`src/rtl/if_prefetch_stage.sv`:
```
// Instruction-fetch stage with a prefetch queue in front of a variable-latency memory.
// It keeps at most one request outstanding, squashes stale responses on redirect and presents the queue head to decode.
module if_prefetch_stage #(
  parameter int                  WORD_LEN   = 16,
  parameter int                  PC_STEP    = 2,
  parameter int                  FIFO_DEPTH = 4,
  parameter logic [WORD_LEN-1:0] RESET_PC   = '0
) (
  input  logic                clk,
  input  logic                rst,
  input  logic                brTaken,
  input  logic                jump_en,
  input  logic [WORD_LEN-1:0] brOffset,
  input  logic                freeze,
  output logic                imem_req,
  output logic [WORD_LEN-1:0] imem_addr,
  input  logic                imem_gnt,
  input  logic                imem_rsp_valid,
  input  logic [WORD_LEN-1:0] imem_rsp_data,
  output logic [WORD_LEN-1:0] PC,
  output logic [WORD_LEN-1:0] instruction,
  output logic                inst_valid
);

  localparam int PTR_W = $clog2(FIFO_DEPTH);
  localparam int CNT_W = PTR_W + 1;
  localparam logic [WORD_LEN-1:0] STEP = WORD_LEN'(PC_STEP);
  localparam logic [CNT_W-1:0]    FULL = CNT_W'(FIFO_DEPTH);

  typedef enum logic [1:0] {IDLE, WAIT, DROP} reqState_t;

  reqState_t           state, stateNext;
  logic [WORD_LEN-1:0] fetchPc;
  logic [WORD_LEN-1:0] reqTag;
  logic [WORD_LEN-1:0] pcQ   [FIFO_DEPTH];
  logic [WORD_LEN-1:0] wordQ [FIFO_DEPTH];
  logic [PTR_W-1:0]    rdPtr, wrPtr;
  logic [CNT_W-1:0]    count;
  logic                redirect, issue, push, pop;
  logic [WORD_LEN-1:0] offsetShift, target;

  // Offsets count instruction words; the shift drops the MSB so targets wrap.
  assign redirect    = jump_en | brTaken;
  assign offsetShift = {brOffset[WORD_LEN-2:0], 1'b0};
  assign target      = jump_en ? offsetShift : (PC + STEP + offsetShift);

  assign inst_valid  = (count != '0);
  assign PC          = inst_valid ? pcQ[rdPtr] : fetchPc;
  assign instruction = inst_valid ? wordQ[rdPtr] : '0;
  assign imem_addr   = fetchPc;
  assign pop         = inst_valid & ~freeze & ~redirect;

  always_comb begin
    stateNext = state;
    imem_req  = 1'b0;
    issue     = 1'b0;
    push      = 1'b0;
    case (state)
      IDLE: begin
        // No request is outstanding here, so any free slot is already reserved for its response.
        imem_req = ~rst & ~redirect & (count < FULL);
        if (imem_req && imem_gnt) begin
          issue     = 1'b1;
          stateNext = WAIT;
        end
      end
      WAIT: begin
        if (imem_rsp_valid) begin
          push      = ~redirect;
          stateNext = IDLE;
        end else if (redirect) begin
          stateNext = DROP;
        end
      end
      DROP: begin
        if (imem_rsp_valid) stateNext = IDLE;
      end
      default: stateNext = IDLE;
    endcase
  end

  always_ff @(posedge clk) begin
    if (rst) begin
      state   <= IDLE;
      fetchPc <= RESET_PC;
      count   <= '0;
      rdPtr   <= '0;
      wrPtr   <= '0;
    end else begin
      state <= stateNext;
      if (redirect) begin
        fetchPc <= target;
        count   <= '0;
        rdPtr   <= '0;
        wrPtr   <= '0;
      end else begin
        if (issue) fetchPc <= fetchPc + STEP;
        if (push)  wrPtr   <= wrPtr + PTR_W'(1);
        if (pop)   rdPtr   <= rdPtr + PTR_W'(1);
        case ({push, pop})
          2'b10:   count <= count + CNT_W'(1);
          2'b01:   count <= count - CNT_W'(1);
          default: count <= count;
        endcase
      end
    end
  end

  // Queue storage and request tag carry data only and need no reset.
  always_ff @(posedge clk) begin
    if (issue) reqTag <= fetchPc;
    if (push) begin
      pcQ[wrPtr]   <= reqTag;
      wordQ[wrPtr] <= imem_rsp_data;
    end
  end

endmodule

```
`config.mk`:
```
export PLATFORM = ihp-sg13g2
export DESIGN_NAME = if_prefetch_stage
export DESIGN_NICKNAME = d
export VERILOG_FILES = /design/src/rtl/if_prefetch_stage.sv
export SDC_FILE = /design/constraint.sdc
export NUM_CORES = 1
export LEC_CHECK = 0
export ABC_AREA = 0
export BUFFER_PORTS_ARGS = -buffer_cell sg13g2_buf_2
export CAP_MARGIN = 20
export CORE_ASPECT_RATIO = 0.75
export CORE_UTILIZATION = 60
export CTS_CLUSTER_SIZE = 6
export DETAILED_ROUTE_END_ITERATION = 7
export GPL_ROUTABILITY_DRIVEN = 1
export PLACE_DENSITY_LB_ADDON = 0.3
export SLEW_MARGIN = 10
export SYNTH_ARGS = -nofsm -noshare
export SYNTH_HDL_FRONTEND = slang
export SYNTH_SLANG_ARGS = --single-unit
```
`constraint.sdc`:
```
create_clock -name clk -period 5.5 [get_ports clk]
set_clock_uncertainty 0.05 [all_clocks]
set_input_delay 0.275 -clock clk [delete_from_list [all_inputs] [get_ports clk]]
set_output_delay 0.275 -clock clk [all_outputs]
set_load 0.03 [all_outputs]
```
==> results_tabular.tex, run 1 <==
\begin{tabular}{lr}
\hline
Metric & Value \\
\hline
\multicolumn{2}{l}{\textbf{Synth}} \\
\quad Syn Std Cell Area & 0.0160 mm\^{}2 \\
\quad Cells after synthesis & 734 \\
\quad Register area share after synthesis & 0.523 \\
\quad Count of unique library cells instantiated by Yosys & 34 \\
\quad Synthesis warning total & 1 \\
\quad Post-Syn Area per Cell & 21.8 um\^{}2 \\
\quad Leading register cell type out of synthesis & dfrbpq\_1 \\
\quad Total of flip-flops plus latches after synthesis & 171 \\
\multicolumn{2}{l}{\textbf{Clocking}} \\
\quad Worst-skew pair later-pin latency & 0.37 ns \\
\quad \# clock sinks & 171 \\
\quad CTS Root Buffer Type & buf\_8 \\
\quad Number of buffers between clock root and the deepest sink & 3 \\
\quad Post-cts hold buffer count & 1 \\
\quad Clock slew at reported path FFs & 0.03 ns \\
\quad Number of H-tree levels & 5 \\
\quad Number of cells upsized or downsized after cts & 0 \\
\quad Number of post-CTS setup repair buffers & 0 \\
\quad CTS tree & done \\
\quad Number of CTS-inserted buffers & 49 \\
\multicolumn{2}{l}{\textbf{Pwr}} \\
\quad Switching Fraction & 0.172 \\
\quad Proportion of power drawn by combinational gates & 0.064 \\
\quad Leakage Power & 568 nW \\
\quad Sw Pwr & 563 uW \\
\quad Clock network fraction of total power & 0.391 \\
\quad Internal power & 2.70 mW \\
\quad Total power density per cell area & 168 mW/mm\^{}2 \\
\quad Peak VDD IR & 2070 uV \\
\quad Register share of total power & 0.545 \\
\multicolumn{2}{l}{\textbf{Place}} \\
\quad Placement Cell Area & 0.0179 mm\^{}2 \\
\quad Final HPWL from detailed placement & 20900 um \\
\quad Total of buffers placed on input and output ports & 87 \\
\quad GP Congestion & 0.478 \\
\multicolumn{2}{l}{\textbf{STA}} \\
\quad Count of endpoints failing setup in the final report & 0 \\
\quad Sum Neg Setup Slack & 0 ns \\
\quad Max-Slew Margin vs Limit & 0.822 \\
\quad Final Cycle Share & 0.632 \\
\quad Post-layout minimum cycle time & 3.48 ns \\
\quad Pins over their fanout limit & 1 \\
\quad Achievable clock frequency & 288 MHz \\
\quad Number of max-slew violations in the final report & 0 \\
\quad Setup repair after global routing missed its margin & no \\
\quad Tightest Pin Transition & 0.447 ns \\
\quad Final Hold Viols & 0 \\
\multicolumn{2}{l}{\textbf{Critical path}} \\
\quad Sort of element at the start of the critical path & flop \\
\quad Type of the setup path with the least slack & reg -> reg \\
\quad Element type at the critical path end & flop \\
\quad Data required time of the worst path & 5.70 ns \\
\quad Arr. time, crit path & 3.67 ns \\
\quad Maximum fanout along the worst path & 8 \\
\multicolumn{2}{l}{\textbf{Detailed routing}} \\
\quad Via-per-instance ratio & 5.92 \\
\quad Wire length per cell after detailed routing & 27.2 um \\
\quad Detailed Route Iter0 Violations & 339 \\
\quad Routed wl Metal3 & 12400 um \\
\quad Metal4 Routed Length & 643 um \\
\quad DRT Metal2 WL & 15300 um \\
\quad Number of DRC violations after detailed routing & 0 \\
\quad Vias after detailed routing & 6161 \\
\quad Number of nets with antenna violations after detailed routing & 0 \\
\quad DR pass1 iterations & 4 \\
\quad Aggregate routed wire length & 28300 um \\
\multicolumn{2}{l}{\textbf{Floorplan}} \\
\quad Effective utilization at floorplan & 0.608 \\
\quad Area of the core region & 0.0263 mm\^{}2 \\
\quad Die Area & 0.0395 mm\^{}2 \\
\quad Die Ht & 176 um \\
\quad Count of boundary I/O pins & 89 \\
\quad Number of standard-cell rows in the floorplan & 37 \\
\quad Tap Cells & 0 \\
\quad X dimension of the die & 224 um \\
\multicolumn{2}{l}{\textbf{Layout}} \\
\quad Final Net Count & 1071 \\
\quad Cell area after layout & 0.0195 mm\^{}2 \\
\quad Ratio of cells with drive above 1 in the final layout & 0.134 \\
\quad Area growth from synthesis to layout & 21.6\% \\
\quad Number of inserted diodes & 0 \\
\quad Commonest non-fill, non-tap cells in the layout & dfrbpq\_1 (171), tiehi (171), mux2\_1 (156) \\
\multicolumn{2}{l}{\textbf{Global routing}} \\
\quad GRT Util Overall & 0.0966 \\
\quad Grt total ovfl & 0 \\
\quad Via count of the first global-routing pass & 6614 \\
\quad Wire length of the first global-routing pass & 44800 um \\
\quad Maximum number of pins on one net before global-route repair & 17 \\
\quad Initial antenna violation count & 0 \\
\multicolumn{2}{l}{\textbf{Hold path}} \\
\quad Min-delay worst type & in -> reg \\
\multicolumn{2}{l}{\textbf{Run status}} \\
\quad Violated checks & fanout limit \\
\quad Result of the run & finished, violations left \\
\multicolumn{2}{l}{\textbf{Run}} \\
\quad Max-cap check violation count & 0 \\
\hline
\end{tabular}
-- worst paths after layout --
| check | start | to | slack (ns) | depth (start not counted) |
|---|---|---|---|---|
| setup reg to reg | flop | imem_addr[13]$_SDFFE_PP0P_ | 2.02 | 14 |
| hold / removal | brOffset[4] | imem_addr[5]$_SDFFE_PP0P_ | 0.07 | 3 |
| setup / recovery | flop | imem_addr[13]$_SDFFE_PP0P_ | 2.02 | 14 |
| hold reg to reg | state[1]$_SDFFE_PP0P_ | state[0]$_SDFFE_PP0P_ | 0.24 | 1 |
-- registers in the layout, summed over array words and instances (netlist names), named ones only --
name / flops
pcQ: 64
wordQ: 64
imem_addr: 16
reqTag: 16
count: 3
rdPtr: 2
state: 2
wrPtr: 2
-- power by group through the flow --
stage	Sequential (mW)	Clock [mW]	Combinational, mW
final	1.78	1.28	0.209
after global routing	1.79	1.34	0.230
after CTS	1.78	1.28	0.206
after detailed placement	1.80	0	0.204
after global placement	1.80	0	0.199
after floorplan	1.79	0	0.145
-- per-stage QoR --
step	worst slack (ns)	hold WS (ns)	power, mW	utilization	cells
2_1_floorplan	3.17	0.213	1.94	-	904
3_3_place_gp	2.21	0.222	1.99	0.679	980
3_5_place_dp	2.10	0.226	2.00	0.679	980
4_1_cts	2.08	0.0499	3.27	0.739	1041
5_1_grt	1.82	0.0410	3.36	0.739	1041
6_report	2.02	0.0721	3.27	0.739	1041
-- critical path, stage by stage (launching register included) --
cell	delay (ns)
dfrbpq_1	0.33
buf_1	0.34
buf_1	0.43
mux4_1	0.29
mux2_1	0.18
or2_1	0.12
nand2_1	0.06
a221oi_1	0.37
a221oi_1	0.23
nor4_2	0.28
o21ai_1	0.19
a221oi_1	0.19
o21ai_1	0.09
a21o_1	0.13
a21oi_1	0.07
-- synth_stat cells (6+ instances only) --
library cell / n / area share
a21o_1: 10 / 0.0079
a21oi_1: 27 / 0.015
a221oi_1: 14 / 0.013
a22oi_1: 8 / 0.0054
and2_1: 29 / 0.016
and3_1: 7 / 0.0056
buf_1: 49 / 0.022
dfrbpq_1: 171 / 0.52
inv_1: 18 / 0.0061
mux2_1: 156 / 0.18
mux4_1: 32 / 0.076
nand2_1: 31 / 0.014
nand3_1: 11 / 0.0062
nor2_1: 46 / 0.021
nor3_1: 13 / 0.0074
o21ai_1: 40 / 0.023
or2_1: 6 / 0.0034
xnor2_1: 27 / 0.024
xor2_1: 9 / 0.0082
-- area by class of cell --
type / instances / area, um^2
Inverter: 19 / 109
Fill cell: 1064 / 6860
Clock buffer: 49 / 1500
Multi-Input combinational cell: 486 / 7030
Tie cell: 171 / 1240
Sequential cell: 171 / 8380
Timing Repair Buffer: 134 / 1140
Clock inverter: 11 / 59.9
-- cells by family (layout without fill, tap and decap cells) --
family,count (synthesis),in the layout,share of synthesized area
mux,189,189,0.254
flops,171,171,0.523
simple gates,162,162,0.0882
compound gates,99,99,0.0640
buf+inv,76,213,0.0370
xor+xnor,36,36,0.0326
other cells,1,171,0.000453
-- per-layer routing --
metal,GRT usage,part of all wire
Metal2,0.245,0.54
Metal3,0.152,0.44
Metal4,0,0.023
Metal5,0,0
(Power assumes the default switching activity.)
==> inputs of run 2 (changes only) <==
--- a/config.mk
+++ b/config.mk
@@ -5,11 +5,11 @@
 export SDC_FILE = /design/constraint.sdc
 export NUM_CORES = 1
 export LEC_CHECK = 0
-export ABC_AREA = 0
+export ABC_AREA = 1
 export BUFFER_PORTS_ARGS = -buffer_cell sg13g2_buf_2
 export CAP_MARGIN = 20
 export CORE_ASPECT_RATIO = 0.75
-export CORE_UTILIZATION = 60
+export CORE_UTILIZATION = 59
 export CTS_CLUSTER_SIZE = 6
 export DETAILED_ROUTE_END_ITERATION = 7
 export GPL_ROUTABILITY_DRIVEN = 1
==> constraint.sdc (replaced) <==
create_clock -name clk -period 3.6 [get_ports clk]
set_clock_uncertainty 0.05 [all_clocks]
set_input_delay 0.18 -clock clk [delete_from_list [all_inputs] [get_ports clk]]
set_output_delay 0.18 -clock clk [all_outputs]
set_load 0.03 [all_outputs]
==> run 2 against run 1 <==
Compared with the run above:
- the flow still finishes with violations (fanout limit)
- cell count is 42% higher
- non-clock buffer count up 53
- die area increased by 3.1%
- routed wire length rose by 12%
- critical path depth up 7
- clock power grew 53%
- design area is 4.0% higher
- core utilization up 1.6 points
- count of clock-buffer cells in the layout stayed put
- global-route usage grew 0.86 points
- fmax is 25% higher
- total power up 62%
- critical endpoint is now imem_addr[15]$_SDFFE_PP0P_
==> results_tabular.tex, run 2 <==
\begin{tabular}{lr}
\hline
Metric & Value \\
\hline
\multicolumn{2}{l}{\textbf{Run status}} \\
\quad Result of the run & finished, violations left (unchanged) \\
\quad Violated checks & fanout limit (unchanged) \\
\multicolumn{2}{l}{\textbf{Critical path}} \\
\quad Element type at the critical path end & flop (unchanged) \\
\quad Largest delay contributor family on the critical path & simple AND/OR/NAND/NOR gates (was compound AO/OA/AOI/OAI gates) \\
\quad Sort of element at the start of the critical path & flop (unchanged) \\
\quad Maximum fanout along the worst path & 8 (unchanged) \\
\quad Arr. time, crit path & 2.97 ns (was 3.67 ns) \\
\quad Type of the setup path with the least slack & reg -> reg (unchanged) \\
\quad Worst path cell trace & buf\_1, buf\_1, buf\_1, nor2\_1, o21ai\_1, nand2\_1, o21ai\_1, xor2\_1, xnor2\_1, nand2\_2, nand2\_2, nand3\_1, nand2\_2, nand3\_1, nand2\_2, nand3\_1, nand2\_2, nand3\_1, nand3\_1, nand3\_1, a21oi\_1 (was buf\_1, buf\_1, mux4\_1, mux2\_1, or2\_1, nand2\_1, a221oi\_1, a221oi\_1, nor4\_2, o21ai\_1, a221oi\_1, o21ai\_1, a21o\_1, a21oi\_1) \\
\quad Most used cell, CP & nand3\_1 (was a221oi\_1) \\
\quad CP bufs+invs & 3 (was 2) \\
\quad Crit-path max cell delay & 0.26 ns (was 0.43 ns) \\
\quad Slowest cell on crit path & buf\_1 (unchanged) \\
\quad Data required time of the worst path & 3.80 ns (was 5.70 ns) \\
\multicolumn{2}{l}{\textbf{Synth}} \\
\quad Area share of the largest cell type after synthesis & 0.513 (was 0.523) \\
\quad Count of unique library cells instantiated by Yosys & 31 (was 34) \\
\quad Cells after synthesis & 1123 (was 734) \\
\quad Post-Syn Area per Cell & 14.5 um\^{}2 (was 21.8 um\^{}2) \\
\quad Synth top cells by count & o21ai\_1 (232), nand2\_1 (222), dfrbpq\_1 (171), inv\_1 (126), a21oi\_1 (70) (was dfrbpq\_1 (171), mux2\_1 (156), buf\_1 (49), nor2\_1 (46), o21ai\_1 (40)) \\
\quad Post-synthesis compound-gate area fraction & 0.193 (was 0.0640) \\
\quad Syn Std Cell Area & 0.0163 mm\^{}2 (was 0.0160 mm\^{}2) \\
\quad Share of synthesized area spent on multiplexers & 0.00111 (was 0.254) \\
\quad Register area share after synthesis & 0.513 (was 0.523) \\
\quad Leading register cell type out of synthesis & dfrbpq\_1 (unchanged) \\
\quad Simple-gate portion of the synthesized area & 0.194 (was 0.0882) \\
\quad Most frequently used cell type in the post-synthesis netlist & o21ai\_1 (was dfrbpq\_1) \\
\quad Fraction of synthesized cell area in xor and xnor cells & 0.0222 (was 0.0326) \\
\quad Top post-synthesis cells by area & dfrbpq\_1 (51\%), o21ai\_1 (13\%), nand2\_1 (9.9\%) (was dfrbpq\_1 (52\%), mux2\_1 (18\%), mux4\_1 (7.6\%)) \\
\quad Most area-hungry cell type in the Yosys netlist & dfrbpq\_1 (unchanged) \\
\quad Total of flip-flops plus latches after synthesis & 171 (unchanged) \\
\quad Synthesis warning total & 1 (unchanged) \\
\quad Dominant combinational cell family by area after synthesis & simple AND/OR/NAND/NOR gates (was multiplexers) \\
\multicolumn{2}{l}{\textbf{Clocking}} \\
\quad Number of buffers between clock root and the deepest sink & 3 (unchanged) \\
\quad Clock slew at reported path FFs & 0.03 ns (about the same) \\
\quad CTS Root Buffer Type & buf\_8 (unchanged) \\
\quad CTS tree & done (unchanged) \\
\quad Worst-skew pair later-pin latency & 0.37 ns (about the same) \\
\quad Number of CTS-inserted buffers & 49 (unchanged) \\
\quad \# clock sinks & 171 (unchanged) \\
\quad Number of cells upsized or downsized after cts & 0 (unchanged) \\
\quad Number of H-tree levels & 5 (unchanged) \\
\multicolumn{2}{l}{\textbf{Place}} \\
\quad Final HPWL from detailed placement & 24000 um (was 20900 um) \\
\quad GP Congestion & 0.491 (was 0.478) \\
\quad Placement Cell Area & 0.0185 mm\^{}2 (was 0.0179 mm\^{}2) \\
\quad Total of buffers placed on input and output ports & 87 (unchanged) \\
\multicolumn{2}{l}{\textbf{Floorplan}} \\
\quad Area of the core region & 0.0268 mm\^{}2 (was 0.0263 mm\^{}2) \\
\quad Die Ht & 179 um (was 176 um) \\
\quad Effective utilization at floorplan & 0.610 (was 0.608) \\
\quad Count of boundary I/O pins & 89 (unchanged) \\
\quad X dimension of the die & 227 um (was 224 um) \\
\quad Tap Cells & 0 (unchanged) \\
\quad Die Area & 0.0407 mm\^{}2 (was 0.0395 mm\^{}2) \\
\quad Number of standard-cell rows in the floorplan & 37 (unchanged) \\
\multicolumn{2}{l}{\textbf{Global routing}} \\
\quad Grt total ovfl & 0 (unchanged) \\
\quad Wire length of the first global-routing pass & 50900 um (was 44800 um) \\
\quad GRT Util Overall & 0.105 (was 0.0966) \\
\quad Initial antenna violation count & 0 (unchanged) \\
\quad Maximum number of pins on one net before global-route repair & 17 (unchanged) \\
\quad Via count of the first global-routing pass & 8190 (was 6614) \\
\multicolumn{2}{l}{\textbf{Layout}} \\
\quad Most common cell after layout, fill and taps aside & o21ai\_1 \\
\quad Number of inserted diodes & 0 (unchanged) \\
\quad Top Registers & pcQ x64, wordQ x64 (unchanged) \\
\quad Commonest non-fill, non-tap cells in the layout & o21ai\_1 (232), nand2\_1 (222), dfrbpq\_1 (171), tiehi (171), inv\_1 (137) (was dfrbpq\_1 (171), tiehi (171), mux2\_1 (156)) \\
\quad Final Net Count & 1505 (was 1071) \\
\quad Ratio of cells with drive above 1 in the final layout & 0.107 (was 0.134) \\
\quad Area growth from synthesis to layout & 23.8\% (was 21.6\%) \\
\quad Cell area after layout & 0.0202 mm\^{}2 (was 0.0195 mm\^{}2) \\
\quad Fill count & 1170 (was 1064) \\
\multicolumn{2}{l}{\textbf{STA}} \\
\quad Final Hold Viols & 0 (unchanged) \\
\quad Number of max-slew violations in the final report & 0 (unchanged) \\
\quad Achievable clock frequency & 361 MHz (was 288 MHz) \\
\quad Setup repair after global routing missed its margin & no (unchanged) \\
\quad Tightest Pin Transition & 0.349 ns (was 0.447 ns) \\
\quad Pins over their fanout limit & 1 (unchanged) \\
\quad Post-layout minimum cycle time & 2.77 ns (was 3.48 ns) \\
\quad Max-Slew Margin vs Limit & 0.861 (was 0.822) \\
\quad Sum Neg Setup Slack & 0 ns (unchanged) \\
\quad Count of endpoints failing setup in the final report & 0 (unchanged) \\
\quad Final Cycle Share & 0.770 (was 0.632) \\
\multicolumn{2}{l}{\textbf{Pwr}} \\
\quad Total power density per cell area & 262 mW/mm\^{}2 (was 168 mW/mm\^{}2) \\
\quad Peak VDD IR & 9020 uV (was 2070 uV) \\
\quad Leakage Power & 538 nW (was 568 nW) \\
\multicolumn{2}{l}{\textbf{Detailed routing}} \\
\quad Vias after detailed routing & 8236 (was 6161) \\
\quad DR pass1 iterations & 5 (was 4) \\
\quad Via-per-instance ratio & 5.58 (was 5.92) \\
\quad Routed wl Metal3 & 13400 um (was 12400 um) \\
\quad Metal4 Routed Length & 1310 um (was 643 um) \\
\quad DRT Metal2 WL & 17000 um (was 15300 um) \\
\quad Aggregate routed wire length & 31800 um (was 28300 um) \\
\quad Detailed Route Iter0 Violations & 435 (was 339) \\
\quad Number of nets with antenna violations after detailed routing & 0 (unchanged) \\
\quad Number of DRC violations after detailed routing & 0 (unchanged) \\
\quad Wire length per cell after detailed routing & 21.5 um (was 27.2 um) \\
\multicolumn{2}{l}{\textbf{Run}} \\
\quad Max-cap check violation count & 0 (unchanged) \\
\multicolumn{2}{l}{\textbf{Hold path}} \\
\quad Min-delay worst type & in -> reg (unchanged) \\
\hline
\end{tabular}
run 2: routing by layer:
layer   GRT usage  vias to the layer above  share of wire
Metal4    0.00298                        4          0.041
Metal2      0.267                     3645           0.53
Metal5          0                        -         0.0012
Metal1          -                     4353              -
Metal3      0.163                      234           0.42
run 2: per-stage QoR:
step,hold slack [ns],worst slack (ns),power [mW],cells,utilization
after floorplan,0.189,1.26,3.20,1293,-
after global placement,0.224,0.945,3.33,1402,0.689
after detailed placement,0.229,0.854,3.35,1402,0.689
after CTS,0.00148,0.833,5.31,1475,0.755
after global routing,0.00967,0.503,5.48,1475,0.755
final,0.0232,0.828,5.31,1475,0.755
run 2: logic make-up (layout without fill, tap and decap cells):
| kind of cell | Yosys count | after routing |
|---|---|---|
| XOR/XNOR | 25 | 25 |
| buffers and inverters | 193 | 375 |
| multiplexers | 1 | 1 |
| other | 1 | 171 |
| flip-flops | 171 | 171 |
| AND/OR/NAND/NOR | 401 | 401 |
| AO/OA/AOI/OAI | 331 | 331 |
run 2: worst min-delay path, cell delays in order:
cell     delay (ns)
buf_2          0.06
inv_1          0.09
o21ai_1        0.08
run 2: final timing paths:
kind | from | cells after the start | slack (ns) | end
min reg2reg | wordQ[1][12]$_DFFE_PP_ | 2 | 0.23 | wordQ[1][12]$_DFFE_PP_
min | imem_rsp_data[3] | 3 | 0.02 | wordQ[0][3]$_DFFE_PP_
max reg2reg | flop | 21 | 0.83 | imem_addr[15]$_SDFFE_PP0P_
max | flop | 21 | 0.83 | imem_addr[15]$_SDFFE_PP0P_
run 2: repair_timing:
action | CTS | global route
hold endpoints to repair | 34 | 0
hold buffers | 13 | 0
setup buffers | 0 | 0
run 2: where the power goes:
part           switching, mW  internal [mW]  total (mW)
sequential            0.0490           2.80        2.85
combinational          0.324          0.172       0.496
clock                  0.634           1.33        1.96
run 2: layout make-up:
| cell class | instances | area, um^2 | area share |
|---|---|---|---|
| Clock buffer | 49 | 1500 | 0.0743 |
| Clock inverter | 11 | 59.9 | 0.00296 |
| Inverter | 128 | 704 | 0.0348 |
| Multi-Input combinational cell | 758 | 6700 | 0.331 |
| Sequential cell | 171 | 8380 | 0.414 |
| Tie cell | 171 | 1240 | 0.0613 |
| Timing Repair Buffer | 187 | 1640 | 0.0811 |
==> inputs of run 3 (changes only) <==
--- a/config.mk
+++ b/config.mk
@@ -5,7 +5,7 @@
 export SDC_FILE = /design/constraint.sdc
 export NUM_CORES = 1
 export LEC_CHECK = 0
-export ABC_AREA = 1
+export ABC_AREA = 0
 export BUFFER_PORTS_ARGS = -buffer_cell sg13g2_buf_2
 export CAP_MARGIN = 20
 export CORE_ASPECT_RATIO = 0.75
==> constraint.sdc (replaced) <==
create_clock -name clk -period 2.8 [get_ports clk]
set_clock_uncertainty 0.05 [all_clocks]
set_input_delay 0.14 -clock clk [delete_from_list [all_inputs] [get_ports clk]]
set_output_delay 0.14 -clock clk [all_outputs]
set_load 0.03 [all_outputs]
==> run 3 against run 2 <==
Compared with the run above:
- the flow still finishes with violations (fanout limit)
- sequential power increased by 23%
- register-to-register slack got worse by 0.63 ns
- highest routed layer is now Metal4
- largest cell class unchanged
- fmax up 6.5%
- core utilization is 0.081 points higher
- total power up 22%
- count of clock-buffer cells in the layout stayed put
- design area decreased by 0.90%
==> results_tabular.tex, run 3 (same netlist as run 1, synthesis figures left out) <==
\begin{tabular}{lr}
\hline
Metric & Value \\
\hline
\multicolumn{2}{l}{\textbf{Critical path}} \\
\quad Data required time of the worst path & 3.00 ns (was 3.80 ns) \\
\quad Crit-path max cell delay & 0.29 ns (was 0.26 ns) \\
\quad Type of the setup path with the least slack & reg -> reg (unchanged) \\
\quad Element type at the critical path end & flop (unchanged) \\
\quad Worst path cell trace & buf\_1, mux4\_1, mux2\_1, xnor2\_1, nor3\_1, a221oi\_1, and3\_1, nor4\_2, o21ai\_1, a221oi\_1, o21ai\_1, a21o\_1, a21oi\_1 (was buf\_1, buf\_1, buf\_1, nor2\_1, o21ai\_1, nand2\_1, o21ai\_1, xor2\_1, xnor2\_1, nand2\_2, nand2\_2, nand3\_1, nand2\_2, nand3\_1, nand2\_2, nand3\_1, nand2\_2, nand3\_1, nand3\_1, nand3\_1, a21oi\_1) \\
\quad Slowest cell on crit path & dfrbpq\_1 (was buf\_1) \\
\quad Maximum fanout along the worst path & 5 (was 8) \\
\quad Sort of element at the start of the critical path & flop (unchanged) \\
\quad Arr. time, crit path & 2.80 ns (was 2.97 ns) \\
\quad CP bufs+invs & 1 (was 3) \\
\quad Largest delay contributor family on the critical path & compound AO/OA/AOI/OAI gates (was simple AND/OR/NAND/NOR gates) \\
\multicolumn{2}{l}{\textbf{Detailed routing}} \\
\quad Detailed Route Iter0 Violations & 327 (was 435) \\
\quad Vias after detailed routing & 6293 (was 8236) \\
\quad Number of nets with antenna violations after detailed routing & 0 (unchanged) \\
\quad Via-per-instance ratio & 5.82 (was 5.58) \\
\quad Wire length per cell after detailed routing & 26.9 um (was 21.5 um) \\
\quad Number of DRC violations after detailed routing & 0 (unchanged) \\
\quad DR pass1 iterations & 4 (was 5) \\
\quad Aggregate routed wire length & 29000 um (was 31800 um) \\
\multicolumn{2}{l}{\textbf{Run status}} \\
\quad Violated checks & fanout limit (unchanged) \\
\quad Result of the run & finished, violations left (unchanged) \\
\multicolumn{2}{l}{\textbf{Clocking}} \\
\quad Number of CTS-inserted buffers & 49 (unchanged) \\
\quad Number of H-tree levels & 5 (unchanged) \\
\quad CTS Root Buffer Type & buf\_8 (unchanged) \\
\quad Number of buffers between clock root and the deepest sink & 3 (unchanged) \\
\quad \# clock sinks & 171 (unchanged) \\
\quad CTS tree & done (unchanged) \\
\quad Worst-skew pair later-pin latency & 0.37 ns (about the same) \\
\quad Clock slew at reported path FFs & 0.03 ns (about the same) \\
\multicolumn{2}{l}{\textbf{STA}} \\
\quad Post-layout minimum cycle time & 2.60 ns (was 2.77 ns) \\
\quad Setup repair after global routing missed its margin & no (unchanged) \\
\quad Achievable clock frequency & 384 MHz (was 361 MHz) \\
\quad Max-Slew Margin vs Limit & 0.814 (was 0.861) \\
\quad Sum Neg Setup Slack & 0 ns (unchanged) \\
\quad Final Hold Viols & 0 (unchanged) \\
\quad Pins over their fanout limit & 1 (unchanged) \\
\quad Count of endpoints failing setup in the final report & 0 (unchanged) \\
\quad Final Cycle Share & 0.930 (was 0.770) \\
\quad Number of max-slew violations in the final report & 0 (unchanged) \\
\quad Tightest Pin Transition & 0.466 ns (was 0.349 ns) \\
\multicolumn{2}{l}{\textbf{Layout}} \\
\quad Ratio of cells with drive above 1 in the final layout & 0.138 (was 0.107) \\
\quad Top Registers & pcQ x64, wordQ x64 (unchanged) \\
\quad Commonest non-fill, non-tap cells in the layout & dfrbpq\_1 (171), tiehi (171), mux2\_1 (156) (was o21ai\_1 (232), nand2\_1 (222), dfrbpq\_1 (171), tiehi (171), inv\_1 (137)) \\
\quad Number of inserted diodes & 0 (unchanged) \\
\quad Final Net Count & 1111 (was 1505) \\
\quad Area growth from synthesis to layout & 25.3\% (was 23.8\%) \\
\quad Cell area after layout & 0.0200 mm\^{}2 (was 0.0202 mm\^{}2) \\
\quad Fill count & 1026 (was 1170) \\
\multicolumn{2}{l}{\textbf{Global routing}} \\
\quad Via count of the first global-routing pass & 6885 (was 8190) \\
\quad Wire length of the first global-routing pass & 46000 um (was 50900 um) \\
\quad Grt total ovfl & 0 (unchanged) \\
\quad Maximum number of pins on one net before global-route repair & 17 (unchanged) \\
\quad Initial antenna violation count & 0 (unchanged) \\
\quad GRT Util Overall & 0.0982 (was 0.105) \\
\multicolumn{2}{l}{\textbf{Floorplan}} \\
\quad Area of the core region & 0.0265 mm\^{}2 (was 0.0268 mm\^{}2) \\
\quad Die Ht & 178 um (was 179 um) \\
\quad Tap Cells & 0 (unchanged) \\
\quad Number of standard-cell rows in the floorplan & 37 (unchanged) \\
\quad X dimension of the die & 225 um (was 227 um) \\
\quad Effective utilization at floorplan & 0.604 (was 0.610) \\
\quad Die Area & 0.0400 mm\^{}2 (was 0.0407 mm\^{}2) \\
\quad Count of boundary I/O pins & 89 (unchanged) \\
\multicolumn{2}{l}{\textbf{Pwr}} \\
\quad Post-layout total power & 6.45 mW (was 5.31 mW) \\
\quad Leakage Power & 556 nW (was 538 nW) \\
\quad Peak VDD IR & 6770 uV (was 9020 uV) \\
\quad Total power density per cell area & 322 mW/mm\^{}2 (was 262 mW/mm\^{}2) \\
\multicolumn{2}{l}{\textbf{Hold path}} \\
\quad Launch point of the worst hold path & brOffset[14] (was imem\_rsp\_data[3]) \\
\quad Min-delay worst type & in -> reg (unchanged) \\
\multicolumn{2}{l}{\textbf{Place}} \\
\quad Total of buffers placed on input and output ports & 87 (unchanged) \\
\quad GP Congestion & 0.474 (was 0.491) \\
\quad Placement Cell Area & 0.0180 mm\^{}2 (was 0.0185 mm\^{}2) \\
\quad Final HPWL from detailed placement & 20900 um (was 24000 um) \\
\multicolumn{2}{l}{\textbf{Run}} \\
\quad Max-cap check violation count & 0 (unchanged) \\
\hline
\end{tabular}
run 3: stage by stage:
step	hold slack [ns]	util	instances	worst slack, ns
finish	0.0287	0.756	1081	0.197
CTS	0.00293	0.756	1081	0.178
floorplan	0.149	-	904	0.475
global placement	0.230	0.678	990	0.204
detailed placement	0.237	0.678	990	0.189
global route	0.00955	0.756	1081	0.0149
run 3: layout make-up:
type | count | area (um^2) | share of cell area
Clock inverter | 11 | 59.9 | 0.00299
Tie cell | 171 | 1240 | 0.0619
Multi-Input combinational cell | 486 | 7030 | 0.351
Timing Repair Buffer | 174 | 1730 | 0.0862
Clock buffer | 49 | 1500 | 0.0750
Inverter | 19 | 109 | 0.00543
Sequential cell | 171 | 8380 | 0.418
run 3: metal layers:
| layer | GRT usage | share of wire | wire length (um) |
|---|---|---|---|
| Metal4 | 0.000900 | 0.020 | 595 |
| Metal3 | 0.156 | 0.43 | 12600 |
| Metal2 | 0.247 | 0.54 | 15800 |
| Metal5 | 0 | 0 | 0 |
run 3: final timing paths:
kind / end / slack, ns / depth (start not counted)
max: imem_addr[13]$_SDFFE_PP0P_ / 0.20 / 13
min reg2reg: state[0]$_SDFFE_PP0P_ / 0.24 / 1
max reg2reg: imem_addr[13]$_SDFFE_PP0P_ / 0.20 / 13
min: imem_addr[15]$_SDFFE_PP0P_ / 0.03 / 4
run 3: where the power goes:
| part | total [mW] | switching [mW] | internal [mW] |
|---|---|---|---|
| Clock | 2.51 | 0.804 | 1.71 |
| Combinational | 0.439 | 0.238 | 0.201 |
| Sequential | 3.50 | 0.0703 | 3.43 |
| Total | 6.45 | 1.11 | 5.34 |
run 3: timing repair:
| item | in CTS | in global routing |
|---|---|---|
| setup endpoints to repair | 0 | 2 |
| hold buffers | 31 | 0 |
| setup buffers | 0 | 0 |
| hold endpoints to repair | 77 | 0 |
| gates resized for setup | 0 | 1 |
run 3: worst register-to-register path: stages (launching register included):
cell and delay [ns]:
dfrbpq_1 0.29, buf_1 0.19, mux4_1 0.27, mux2_1 0.19, xnor2_1 0.20, nor3_1 0.14
a221oi_1 0.16, and3_1 0.15, nor4_2 0.20, o21ai_1 0.18, a221oi_1 0.18, o21ai_1 0.09
a21o_1 0.13, a21oi_1 0.06
